--- config.mk ---
export PLATFORM = asap7
export DESIGN_NAME = max7219_ctrl
export DESIGN_NICKNAME = d
export VERILOG_FILES = /design/src/rtl/max7219_pkg.sv /design/src/rtl/max7219_refresh_tick.sv /design/src/rtl/max7219_ctrl.sv
export SDC_FILE = /design/constraint.sdc
export NUM_CORES = 1
export LEC_CHECK = 0
export BUFFER_PORTS_ARGS = -buffer_cell BUFx2_ASAP7_75t_R
export CAP_MARGIN = 10
export CORE_UTILIZATION = 52
export CORNER = WC
export CTS_CLUSTER_DIAMETER = 15
export DETAILED_ROUTE_END_ITERATION = 12
export HOLD_SLACK_MARGIN = 6.0
export PLACE_DENSITY = 0.81
export REMOVE_ABC_BUFFERS = 1
export SLEW_MARGIN = 20
export SYNTH_ARGS = -nofsm -noshare
export SYNTH_HDL_FRONTEND = slang
export SYNTH_SLANG_ARGS = --single-unit
--- constraint.sdc ---
# times in ps, capacitances in fF
create_clock -name clk -period 460 [get_ports clk]
set_input_delay 69 -clock clk [delete_from_list [all_inputs] [get_ports clk]]
set_output_delay 69 -clock clk [all_outputs]
set_load 2 [all_outputs]
--- src/rtl/max7219_pkg.sv ---
// Shared definitions for the MAX7219 command sequencer: register addresses,
// FSM encoding, sequence lengths and the SPI word formatter.
package max7219_pkg;

   localparam logic [3:0] ADDR_NOOP      = 4'h0;
   localparam logic [3:0] ADDR_DIGIT0    = 4'h1;
   localparam logic [3:0] ADDR_DECODE    = 4'h9;
   localparam logic [3:0] ADDR_INTENSITY = 4'hA;
   localparam logic [3:0] ADDR_SCAN      = 4'hB;
   localparam logic [3:0] ADDR_SHUTDOWN  = 4'hC;
   localparam logic [3:0] ADDR_TEST      = 4'hF;

   localparam int INIT_LEN  = 6;
   localparam int DIGIT_CNT = 8;

   typedef enum logic [2:0] {
      ST_INIT,
      ST_IDLE,
      ST_LATCH,
      ST_ISSUE,
      ST_WAIT
   } state_t;

   function automatic logic [15:0] make_word(input logic [3:0] addr, input logic [7:0] data);
      return {4'h0, addr, data};
   endfunction

endpackage

--- src/rtl/max7219_refresh_tick.sv ---
// Free-running divider: one-cycle tick every REFRESH_DIV enabled clock cycles.
module max7219_refresh_tick #(
   parameter int REFRESH_DIV = 500_000
) (
   input  logic clk,
   input  logic rst_n,
   input  logic en,
   output logic tick
);

   localparam int CNT_W = (REFRESH_DIV > 1) ? $clog2(REFRESH_DIV) : 1;
   localparam logic [CNT_W-1:0] LAST = CNT_W'(REFRESH_DIV - 1);

   logic [CNT_W-1:0] cnt;

   always_ff @(posedge clk) begin
      if (!rst_n) begin
         cnt  <= '0;
         tick <= 1'b0;
      end else begin
         tick <= 1'b0;
         if (en) begin
            if (cnt == LAST) begin
               cnt  <= '0;
               tick <= 1'b1;
            end else begin
               cnt <= cnt + 1'b1;
            end
         end
      end
   end

endmodule

--- src/rtl/max7219_ctrl.sv ---
// MAX7219 command sequencer: sends the init words once, then refreshes the
// eight digit registers from a snapshot of the BCD bus on tick or request.
module max7219_ctrl
   import max7219_pkg::*;
#(
   parameter logic [7:0] DECODE_MODE = 8'hFF,
   parameter logic [3:0] INTENSITY   = 4'h8,
   parameter logic [2:0] SCAN_LIMIT  = 3'd7,
   parameter int         REFRESH_DIV = 500_000
) (
   input  logic        clk,
   input  logic        rst_n,
   input  logic [31:0] digits_in,
   input  logic [7:0]  dp_in,
   input  logic        update,
   output logic        spi_start,
   output logic [15:0] spi_data,
   input  logic        spi_busy,
   input  logic        spi_done,
   output logic        init_done,
   output logic        frame_done
);

   state_t      state;
   logic [2:0]  index;
   logic        init_phase;
   logic        pending;
   logic [31:0] bcd_snap;
   logic [7:0]  dp_snap;
   logic        tick;
   logic        last_word;
   logic [15:0] word;

   max7219_refresh_tick #(
      .REFRESH_DIV(REFRESH_DIV)
   ) u_tick (
      .clk  (clk),
      .rst_n(rst_n),
      .en   (init_done),
      .tick (tick)
   );

   assign last_word = init_phase ? (index == 3'(INIT_LEN - 1)) : (index == 3'(DIGIT_CNT - 1));

   always_comb begin
      word = '0;
      if (init_phase) begin
         case (index)
            3'd0:    word = make_word(ADDR_SHUTDOWN, 8'h00);
            3'd1:    word = make_word(ADDR_TEST, 8'h00);
            3'd2:    word = make_word(ADDR_DECODE, DECODE_MODE);
            3'd3:    word = make_word(ADDR_INTENSITY, {4'h0, INTENSITY});
            3'd4:    word = make_word(ADDR_SCAN, {5'b0_0000, SCAN_LIMIT});
            3'd5:    word = make_word(ADDR_SHUTDOWN, 8'h01);
            default: word = make_word(ADDR_NOOP, 8'h00);
         endcase
      end else begin
         // Nibbles above 9 go through untouched; the chip maps them to Code-B symbols.
         word = make_word(ADDR_DIGIT0 + {1'b0, index},
                          {dp_snap[index], 3'b000, bcd_snap[{index, 2'b00} +: 4]});
      end
   end

   always_ff @(posedge clk) begin
      if (!rst_n) begin
         state      <= ST_INIT;
         index      <= '0;
         init_phase <= 1'b1;
         pending    <= 1'b0;
         spi_start  <= 1'b0;
         spi_data   <= '0;
         init_done  <= 1'b0;
         frame_done <= 1'b0;
      end else begin
         spi_start  <= 1'b0;
         frame_done <= 1'b0;
         case (state)
            ST_INIT: begin
               index      <= '0;
               init_phase <= 1'b1;
               state      <= ST_ISSUE;
            end
            ST_IDLE: begin
               if (pending) begin
                  pending <= 1'b0;
                  state   <= ST_LATCH;
               end
            end
            ST_LATCH: begin
               bcd_snap   <= digits_in;
               dp_snap    <= dp_in;
               index      <= '0;
               init_phase <= 1'b0;
               state      <= ST_ISSUE;
            end
            ST_ISSUE: begin
               if (!spi_busy) begin
                  spi_data  <= word;
                  spi_start <= 1'b1;
                  state     <= ST_WAIT;
               end
            end
            ST_WAIT: begin
               if (spi_done) begin
                  if (last_word) begin
                     state <= ST_IDLE;
                     if (init_phase) init_done  <= 1'b1;
                     else            frame_done <= 1'b1;
                  end else begin
                     index <= index + 3'd1;
                     state <= ST_ISSUE;
                  end
               end
            end
            default: state <= ST_INIT;
         endcase
         // A request landing on the LATCH-entry cycle must survive the clear above.
         if (update || tick) pending <= 1'b1;
      end
   end

endmodule

Word-level counts from Yosys, hierarchy flattened

Index checks and enable logic that the tools add are counted.

Flip-flop bits (word level): 87

Eq/ne operators: 15
$lt $le $gt $ge: 1
Reductions and logical operators: 15
Shift operators: 1
Add/subtract/negate cells: 3
Muxes and demuxes: 20
Bitwise logic cells: 1

Operator list:

| cell                    | count |
|---|---|
| $pmux W12 S6            | 1 |
| $shiftx A32 B6 Y4       | 1 |
| $add A19 B1 Y19 const B | 1 |
| $eq A19 B19 Y1 const B  | 1 |
| $mux W19                | 1 |
| $mux W16                | 1 |
| $mux W3                 | 5 |
| $eq A3 B2 Y1 const B    | 4 |
| $eq A3 B3 Y1 const B    | 4 |
| $pmux W3 S4             | 1 |
| $ne A2 B2 Y1 const B    | 4 |
| $reduce_and A2 Y1       | 4 |
| $reduce_and A4 Y1       | 2 |
| $mux W1                 | 7 |
| $eq A3 B1 Y1 const B    | 2 |
| $logic_not A3 Y1        | 2 |
| $pmux W3 S2             | 1 |
| $reduce_and A3 Y1       | 2 |
| $reduce_bool A2 Y1      | 3 |
| $add A1 B3 Y4 const A   | 1 |
| $lt A3 B4 Y1 const B    | 1 |
| $add A3 B1 Y3 const B   | 1 |
| $bmux W1 S3             | 1 |
| $mux W2                 | 1 |
| other kinds (4)         | 4 |

Logic depth before layout (Yosys ltp)

Gate-level depths: netlist (run 1).

Depth after elaboration: 5
Depth in mapped cells: 8
Depth with buffers taken out: 5

By module

From an unflattened synthesis (run 1), not the netlist that was laid out.

Cell total of the unflattened synthesis: 450
Area, all modules: 57.285 µm²

By module, submodules not included:

| module               | cells each | instances | sequential area each (µm²) | area each (µm²) |
|---|---|---|---|---|
| max7219_ctrl         | 356        | 1         | 17.788                     | 44.294 |
| max7219_refresh_tick | 94         | 1         | 5.832                      | 12.991 |

Worst setup path after synthesis (run 1)

OpenSTA, ideal clock, no wires.

Path kind: flip-flop to flip-flop
Start: reg init_done
End: reg u_tick.cnt[16]
Arrival: 438.2 ps
Setup slack: -5.7 ps
Buffers on the path: 0
Cell stages (with the launch flop): 6
Period minus slack after synthesis: 465.7 ps
Cells stage by stage: DFFHQNx1 -> OR4x2 -> OR4x2 -> OR5x1 -> XOR2x2 -> AND2x4

RTL lines:

| item                   | line                       | text |
|---|---|---|
| from (decl)            | max7219_ctrl.sv:20         | `output logic init_done,` |
| from (signal assigned) | max7219_ctrl.sv:72         | `init_done <= 1'b0;` |
| from (signal assigned) | max7219_ctrl.sv:107        | `if (init_phase) init_done <= 1'b1;` |
| to (signal assigned)   | max7219_refresh_tick.sv:27 | `cnt <= cnt + 1'b1;` |
| to (decl)              | max7219_refresh_tick.sv:14 | `logic [CNT_W-1:0] cnt;` |

Final worst setup path (run 1)

Start: reg u_tick.cnt[5]
End: reg u_tick.cnt[16]

Word-level cells in the longest chain between the ends: 2

RTL lines:

| item                                                     | line                                                   | text |
|---|---|---|
| $add A19 B1 Y19 / $eq A19 B19 Y1 (equally long branches) | max7219_refresh_tick.sv:27, max7219_refresh_tick.sv:23 |  |
| $mux W19 *                                               | max7219_refresh_tick.sv:23                             | `if (cnt == LAST) begin` |

Every way passes the cells marked *; elsewhere a longest branch is shown, timed or not.
A chain may end at the register's enable or synchronous reset.

==> flow_summary.yaml, run 1 <==
floorplan:
  fp.dieW_um: 12.4
  io_pins: 64
  die-area_um2: 154
  chipHeight_um: 12.4
  num_rows: 38
  core_area_um2: 106
  initial_core_util_pct: 53.1
yosys:
  ys_ff_latch: 81
  syn_area_um2: 56.2
  syn-instance-count: 439
  yosys_warnings: 1
  synth.area.top_cells: "DFFHQNx1 42%, AO21x1 9.3%, NOR2x1 7.0%"
  synth_top_area_share_pct: 42.0
  synth_area_leader_cell: "DFFHQNx1"
  syn_area_per_cell_um2: 0.128
  synth_cell_types: 34
  yosysSeqAreaShare_pct: 42.0
placed_design:
  hpwl_um: 717
  place.gp.congestion: 0.533
  port-buffer-count: 59
  dpl.cell_count: 562
  dp_slack_ps: 24.2
detailed_routing:
  vias_per_cell: 6.49
  drt-initial-drc-count: 123
  first_pass_iters: 4
  wl_um: 1010
  drc: 0
  final_antenna_net_count: 0
  vias: 4010
  wire_per_inst_um: 1.64
clock_tree:
  cts_buffers: 9
  clkSlewWorstSetupHoldPaths_ps: 62
  postCtsSetupBuffers: 0
  tritoncts: "built"
  clkLatencyLatePin_ps: 101
  cts.sinks: 81
  clock_tree.buffer_depth: 2
  h-tree-depth: 3
  clock-root-buffer: "BUFx2"
timing:
  max_slew.worst_pin.slew_ps: 174
  layout_setup_ws_ps: 12.8
  finalMaxSlewViolations: 0
  max_freq_mhz: 2240
  rsz0062_at_grt: "no"
  hold_viol_final: 0
  relSlewSlack_pct: 45.6
  fin_crit_sh_pct: 97.2
  clock_skew_ps: 10.8
  setup_violations: 0
  fin_crit_ps: 447
global_route:
  grt_first_pass_wirelength_um: 1690
  track_usage_pct: 8.51
  overflow: 0
  grt_start_max_net_pins: 47
  grt_pass1_vias: 3879
critical_path:
  worstSetupPathType: "reg -> reg"
  crit_required_ps: 542
  critPathCaptureType: "flip-flop"
  crit_fanout: 4
  worstPathArrival_ps: 529
  worstSetupStartpointType: "flip-flop"
final_layout:
  layout_commonest_cell: "BUFx2"
  fillerInstances: 525
  n_antenna_cell: 0
  synthToLayoutAreaGrowth_pct: 18.2
  final_nets: 582
  final_cell_mix: "134 x BUFx2, 80 x DFFHQNx1, 60 x AO21x1, 45 x NOR2x1, 42 x NAND2x1"
  fin_cells: 618
  drive_gt1_share_pct: 39.7
run_status:
  run_status: "finished clean"
pwr:
  p_per_area_nw_per_um2: 6410
  ir_worst_vdd_uv: 2150
  p_leak_nw: 811
worst_hold_path:
  worstHoldPathType: "in -> reg"
job:
  cap_viol_max_count: 0
-- through the flow --
stage / area, um2 / total power (W) / hold slack, ps / setup TNS [ps] / utilization, %
2_1_floorplan: 53.2 / 0.000315 / 71.9 / -12267 / -
4_1_cts: 66.4 / 0.000426 / 13.4 / 0 / 62.7
3_3_place_gp: 61.9 / 0.000329 / 98.6 / 0 / 58.5
6_report: 66.4 / 0.000425 / 15.9 / 0 / 62.7
5_1_grt: 66.4 / 0.000438 / 8.07 / 0 / 62.7
3_5_place_dp: 61.9 / 0.000330 / 99.5 / 0 / 58.5
-- timing repair --
action / in CTS / in global routing
gates resized for setup: 0 / 0
endpoints found under the hold margin: 40 / 0
hold buffers: 40 / 0
-- layout make-up --
cell class	count	area (um2)	share of cell area, %
clock buffer	16	1.60	2.42
inverter	26	1.15	1.74
multi-input combinational	288	28.2	42.5
sequential	81	23.6	35.6
tap	76	2.22	3.34
tie	4	0.175	0.264
timing repair buffer	127	9.39	14.1
-- final timing paths --
path | slack, ps | cells after the start | start | to
hold reg to reg | 99 | 2 | u_tick.tick | pending
setup / recovery | 13 | 5 | u_tick.cnt[5] | u_tick.cnt[16]
setup reg to reg | 13 | 5 | u_tick.cnt[5] | u_tick.cnt[16]
hold / removal | 16 | 2 | spi_done | index[0]
-- kinds of logic after synthesis --
kind of cell	Yosys count	share of synthesized area, %
buffers and inverters	69	7.66
other	1	0.0779
DFF	81	42.0
AOI/OAI and AO/OA	110	20.6
and+or+nand+nor	171	27.7
xor gates and xnor gates	7	2.00
-- power by group --
part	switching [W]	internal [W]	total (W)
combinational	0.0000370	0.0000571	0.0000947
clock	0.0000539	0.0000435	0.0000974
sequential	0.0000214	0.000212	0.000233
-- flip-flops by register name, summed over array words and instances (netlist names) --
register / flops
bcd_snap: 32
u_tick.cnt: 19
spi_data: 10
dp_snap: 8
index: 3
state: 3
frame_done: 1
init_done: 1
init_phase: 1
pending: 1
spi_start: 1
u_tick.tick: 1
-- worst max-delay path, cell delays in order, from the launching register on --
cell and delay (ps):
DFFHQNx1 93, OR4x2 75, OR4x2 80, OR5x1 92, XOR2x2 60, AND2x4 26
-- layer usage --
metal | track usage, % | wire [um] | vias to the layer above
M1 | - | - | 1674
M5 | 3.38 | 40 | 0
M2 | 18.1 | 392 | 2087
M7 | 0 | 0 | -
M6 | 0 | 0 | 0
M3 | 17.5 | 510 | 196
M4 | 2.66 | 70 | 53
-- synthesized netlist by cell type --
cell	n
AND2x2	22
AND2x4	1
AND3x1	24
AND3x2	1
AND4x1	7
AND5x1	2
AO21x1	60
AO221x1	4
AO31x2	1
AO32x1	3
AO33x2	4
AOI211x1	2
AOI21x1	1
AOI22x1	2
BUFx2	42
BUFx3	1
DFFHQNx1	81
INVx1	25
INVx2	1
NAND2x1	42
NOR2x1	45
NOR3x1	1
OA211x2	12
OA21x2	12
OAI21x1	5
OAI22x1	4
OR2x2	4
OR2x4	3
OR3x1	10
OR4x1	5
OR4x2	3
OR5x1	1
TIELOx1	1
XOR2x2	7
Note: power is estimated with default switching activity, not from simulation.
==> run 2, diff against run 1 <==
--- a/config.mk
+++ b/config.mk
@@ -5,14 +5,16 @@
 export SDC_FILE = /design/constraint.sdc
 export NUM_CORES = 1
 export LEC_CHECK = 0
+export ABC_AREA = 1
 export BUFFER_PORTS_ARGS = -buffer_cell BUFx2_ASAP7_75t_R
 export CAP_MARGIN = 10
-export CORE_UTILIZATION = 52
+export CORE_MARGIN = 1
+export CORE_UTILIZATION = 53
 export CORNER = WC
 export CTS_CLUSTER_DIAMETER = 15
 export DETAILED_ROUTE_END_ITERATION = 12
 export HOLD_SLACK_MARGIN = 6.0
-export PLACE_DENSITY = 0.81
+export PLACE_DENSITY = 0.82
 export REMOVE_ABC_BUFFERS = 1
 export SLEW_MARGIN = 20
 export SYNTH_ARGS = -nofsm -noshare
==> flow_summary.yaml, run 2 <==
final_layout:
  reg.largest.list: "bcd_snap: 32 flops, u_tick.cnt: 19 flops, spi_data: 10 flops"
  final_core_util_pct: 63.3
  drive_gt1_share_pct: 26.9
  n_antenna_cell: 0
  final_cell_mix: "107 x BUFx2, 82 x NOR2x1, 81 x DFFHQNx1, 79 x INVx1, 58 x AO21x1"
  largest_reg_flops: 32
  top_register: "bcd_snap"
  final_nets: 654
  synthToLayoutAreaGrowth_pct: 15.7
  finalInstanceArea_um2: 72.0
  layout_commonest_cell: "BUFx2"
pwr:
  ir_worst_vdd_uv: 2660
  power_w: 0.000490
  seq_power_share_pct: 51.8
  switchingPower_w: 0.000150
  internal-power_w: 0.000340
  comb_power_share_pct: 27.0
  p_leak_nw: 823
  p_per_area_nw_per_um2: 6810
  power.share.switching_pct: 30.5
  clkPwrFrac_pct: 21.2
global_route:
  track_usage_pct: 8.34
  grt_first_pass_wirelength_um: 1820
  grt_use_m2_pct: 18.1
  m4_usage_pct: 2.89
  busiest_layer: "M2"
  grt_start_max_net_pins: 42
  overflow: 0
  grt_pass1_vias: 4294
  use_m3_pct: 16.9
placed_design:
  port-buffer-count: 59
  place.gp.congestion: 0.566
  dp_slack_ps: 80.6
  hpwl_um: 811
  place_area_um2: 67.3
worst_hold_path:
  worstHoldPathType: "in -> reg"
  hold_start: "digits_in[10]"
timing:
  finalMaxSlewViolations: 0
  hold_viol_final: 0
  layout_setup_ws_ps: 73.9
  fin_crit_sh_pct: 83.9
  clock_skew_ps: 7.74
  fin_crit_ps: 386
  max_slew.worst_pin.slew_ps: 196
  relSlewSlack_pct: 38.8
  max_freq_mhz: 2590
  setup_violations: 0
  rsz0062_at_grt: "no"
critical_path:
  worstSetupPathType: "reg -> reg"
  worstPathArrival_ps: 457
  crit_required_ps: 531
  slowest_stage: "DFFHQNx1"
  critical_path.startpoint: "index[0]"
  path_cells: "NOR2x1 > BUFx2 > AOI22x1 > AOI21x1 > NOR2x1 > AOI21x1"
  crit_fanout: 8
  reg2reg_from: "index[0]"
  crit_family: "flip-flops"
  path_buf_inv: 1
  worstSetupStartpointType: "flip-flop"
  critPathCaptureType: "flip-flop"
  slowest_delay_ps: 115
clock_tree:
  tritoncts: "built"
  clock-root-buffer: "BUFx4"
  h-tree-depth: 3
  clkSlewWorstSetupHoldPaths_ps: 40
  ctsHoldBuffers: 40
  cts.sinks: 81
  postCtsSetupBuffers: 0
  clock_tree.buffer_depth: 2
  cts_buffers: 9
  clkLatencyLatePin_ps: 95
  cts_resized: 0
yosys:
  ys_ff_latch: 81
  yosysSeqAreaShare_pct: 38.0
  synth_top_area_share_pct: 38.0
  synth_common_cells: "82 x NOR2x1, 81 x DFFHQNx1, 79 x INVx1, 58 x AO21x1, 43 x NAND2x1"
  synth_ff_type: "DFFHQNx1"
  syn_area_um2: 62.2
  yosys_warnings: 1
  synth_cell_types: 34
  synth.area.top_cells: "DFFHQNx1 38%, NOR2x1 12%, AO21x1 8.2%"
  yosysMostFrequentCell: "NOR2x1"
  synth_area_leader_cell: "DFFHQNx1"
  syn-instance-count: 511
  synthArstFlopShare_pct: 0
  syn_area_per_cell_um2: 0.122
run_status:
  run_status: "finished clean"
floorplan:
  chipHeight_um: 12.8
  io_pins: 64
  num_rows: 39
  die-area_um2: 165
  core_area_um2: 114
  initial_core_util_pct: 54.7
  fp.dieW_um: 12.8
detailed_routing:
  first_pass_iters: 3
  wl_um: 1070
  drt-initial-drc-count: 72
  vias_per_cell: 6.13
  drc: 0
  final_antenna_net_count: 0
  vias: 4245
  wire_per_inst_um: 1.55
job:
  cap_viol_max_count: 0
run 2: cell count changes after synthesis, moves of 6 or more:
| cell | change |
|---|---|
| INVx1 | +54 |
| NOR2x1 | +37 |
| BUFx2 | -31 |
| AOI21x1 | +29 |
| AOI22x1 | +15 |
| OA211x2 | -11 |
| AND2x2 | -8 |
| BUFx3 | +7 |
| NAND3x1 | +7 |
| AND3x1 | -6 |
| OR3x1 | -6 |
| XOR2x2 | -6 |
run 2: metal layers:
layer	vias to the layer above	routed length, um
M1	1816	-
M2	2186	414
M3	203	532
M4	40	91
M5	0	34
M6	0	0
M7	-	0
run 2: cells by family (layout without fill, tap and decap cells):
kind of cell	Yosys count	in the layout	share of synthesized area (%)
compound gates	134	134	23.4
xor+xnor	2	2	0.515
buf+inv	111	211	10.5
flops	81	81	38.0
other cells	1	4	0.0703
simple gates	182	182	27.5
run 2: area by class of cell:
class                           count  area (um2)
Multi-Input combinational cell    318        32.0
Fill cell                         571        41.7
Tie cell                            4       0.175
Sequential cell                    81        23.6
Inverter                           84        3.85
Clock buffer                       12        1.36
Tap cell                           78        2.27
Clock inverter                      4       0.408
Timing Repair Buffer              111        8.33
run 2: through the flow:
step           std cells  hold WS [ps]  setup TNS, ps
6_report             692          28.4              0
5_1_grt              692          21.2              0
4_1_cts              691          7.91              0
3_5_place_dp         635          87.2              0
3_3_place_gp         635          85.6              0
2_1_floorplan        487          69.9         -10227
run 2: worst min-delay path, stage by stage:
cell and delay [ps]:
BUFx2 23, BUFx2 26, AO21x1 30
run 2: power groups by stage:
stage | sequential [W] | combinational (W) | clock (W)
floorplan | 0.000258 | 0.000112 | 0
finish | 0.000254 | 0.000132 | 0.000104
CTS | 0.000254 | 0.000133 | 0.000105
detailed placement | 0.000261 | 0.000127 | 0
global route | 0.000256 | 0.000140 | 0.000110
global placement | 0.000261 | 0.000126 | 0
run 2: final timing paths:
kind         slack [ps]             to  cells after the start
max                  74    spi_data[7]                      6
min                  28   bcd_snap[10]                      3
max reg2reg          74    spi_data[7]                      6
min reg2reg          87  u_tick.cnt[6]                      1
==> run 3, diff against run 2 <==
--- a/config.mk
+++ b/config.mk
@@ -5,11 +5,11 @@
 export SDC_FILE = /design/constraint.sdc
 export NUM_CORES = 1
 export LEC_CHECK = 0
-export ABC_AREA = 1
+export ABC_AREA = 0
 export BUFFER_PORTS_ARGS = -buffer_cell BUFx2_ASAP7_75t_R
 export CAP_MARGIN = 10
 export CORE_MARGIN = 1
-export CORE_UTILIZATION = 53
+export CORE_UTILIZATION = 55
 export CORNER = WC
 export CTS_CLUSTER_DIAMETER = 15
 export DETAILED_ROUTE_END_ITERATION = 12
==> constraint.sdc (replaced) <==
# times in ps, capacitances in fF
create_clock -name clk -period 375 [get_ports clk]
set_input_delay 56.25 -clock clk [delete_from_list [all_inputs] [get_ports clk]]
set_output_delay 56.25 -clock clk [all_outputs]
set_load 2 [all_outputs]
==> flow_summary.yaml, run 3 (synthesized netlist as in run 1, its figures left out) <==
critical_path:
  path_cells: "OR4x2 > OR4x2 > OR5x1 > XOR2x2 > AND2x4"
  worstSetupPathType: "reg -> reg"
  crit_family: "simple AND/OR/NAND/NOR gates"
  slowest_stage: "DFFHQNx1"
  crit_required_ps: 457
  path_buf_inv: 0
  crit_path_frequent_cell: "OR4x2"
  crit_fanout: 4
  slowest_delay_ps: 93
  worstPathArrival_ps: 514
  critPathCaptureType: "flip-flop"
  worstSetupStartpointType: "flip-flop"
detailed_routing:
  m3_length_um: 634
  vias_per_cell: 6.49
  vias: 4568
  wl_m2_um: 408
  wl_m4_um: 112
  wl_um: 1200
  wire_per_inst_um: 1.70
  final_antenna_net_count: 0
  first_pass_iters: 4
  drc: 0
  drt-initial-drc-count: 68
final_layout:
  final_core_util_pct: 75.1
  reg.largest.list: "bcd_snap: 32 flops, u_tick.cnt: 19 flops, spi_data: 10 flops"
  final_cell_mix: "194 x BUFx2, 80 x DFFHQNx1, 60 x AO21x1, 45 x NOR2x1, 37 x NAND2x1"
  final_nets: 670
  drive_gt1_share_pct: 49.0
  n_antenna_cell: 0
  synthToLayoutAreaGrowth_pct: 34.1
  largest_reg_flops: 32
  layout_commonest_cell: "BUFx2"
  fillerInstances: 452
  top_register: "bcd_snap"
timing:
  clock_skew_ps: 10.6
  max_slew.worst_pin.slew_ps: 110
  layout_setup_ws_ps: -56.4
  hold-worst-slack_ps: 11.9
  rsz0062_at_grt: "yes"
  hold_viol_final: 0
  setup_violations: 16
  fin_crit_sh_pct: 115
  relSlewSlack_pct: 65.6
  max_freq_mhz: 2320
  fin_crit_ps: 431
  finalMaxSlewViolations: 0
job:
  cap_viol_max_count: 0
clock_tree:
  h-tree-depth: 3
  clock_tree.buffer_depth: 2
  cts_buffers: 9
  tritoncts: "built"
  clkSlewWorstSetupHoldPaths_ps: 61
  clock-root-buffer: "BUFx2"
  cts.sinks: 81
  clkLatencyLatePin_ps: 101
pwr:
  power_w: 0.000570
  ir_worst_vdd_uv: 4300
  p_per_area_nw_per_um2: 7560
  p_leak_nw: 1020
global_route:
  m4_usage_pct: 2.67
  overflow: 0
  grt_pass1_vias: 4404
  use_m3_pct: 20.4
  grt_use_m2_pct: 19.0
  grt_start_max_net_pins: 25
  grt_first_pass_wirelength_um: 1850
  track_usage_pct: 9.43
  busiest_layer: "M3"
placed_design:
  port-buffer-count: 59
  place.gp.congestion: 0.537
  hpwl_um: 746
run_status:
  violations: "negative setup slack"
  run_status: "complete, but fails checks"
floorplan:
  initial_core_util_pct: 56.0
  die-area_um2: 147
  io_pins: 64
  chipHeight_um: 12.1
  num_rows: 37
  core_area_um2: 100
  fp.dieW_um: 12.1
worst_hold_path:
  worstHoldPathType: "in -> reg"
## run 3: per-stage QoR
step / instances / area [um2] / worst slack (ps) / setup TNS (ps)
after floorplan: 399 / 53.2 / -370 / -17288
after global placement: 581 / 63.9 / -73.5 / -342
after detailed placement: 581 / 63.9 / -79.5 / -395
after CTS: 685 / 72.6 / -52.5 / -276
after global routing: 704 / 75.3 / -59.6 / -463
final: 704 / 75.3 / -56.4 / -333
## run 3: power breakdown
group	internal (W)	leakage (nW)	switching, W
combinational	0.0000774	756	0.0000500
clock	0.0000849	40.7	0.0000681
sequential	0.000260	227	0.0000284
total	0.000422	1020	0.000146
## run 3: worst reg2reg max path: stages, from the launching register on
cell      delay (ps)
DFFHQNx1          93
OR4x2             75
OR4x2             78
OR5x1             83
XOR2x2            59
AND2x4            26
## run 3: worst paths after layout
check	start	endpoint	slack (ps)	cells after the start
max	u_tick.cnt[4]	u_tick.cnt[16]	-56	5
max reg2reg	u_tick.cnt[4]	u_tick.cnt[16]	-56	5
min	update	pending	12	4
min reg2reg	u_tick.tick	pending	96	2
## run 3: metal layers
metal | vias up | share of wire [%]
M1 | 1850 | -
M4 | 42 | 9.4
M2 | 2403 | 34
M3 | 273 | 53
M5 | 0 | 3.5
M7 | - | 0
M6 | 0 | 0
## run 3: timing repair
action                                 in CTS  in global routing
setup endpoints to repair                  17                 51
cloned                                      0                  5
resized for setup                           2                 31
hold buffers                               81                  1
endpoints found under the hold margin      43                  1
setup buffers                               7                 14
pin swaps                                   7                 17
## run 3: final cells by class
class,count,area [um2],area share [%]
multi-input cells,288,28.6,38.0
flip-flops and latches,81,23.6,31.4
repair buffers,215,17.4,23.1
tie cells,4,0.175,0.232
well taps,74,2.16,2.86
inverters,26,1.18,1.57
clock inverters,1,0.0729,0.0967
clock buffers,15,2.13,2.83
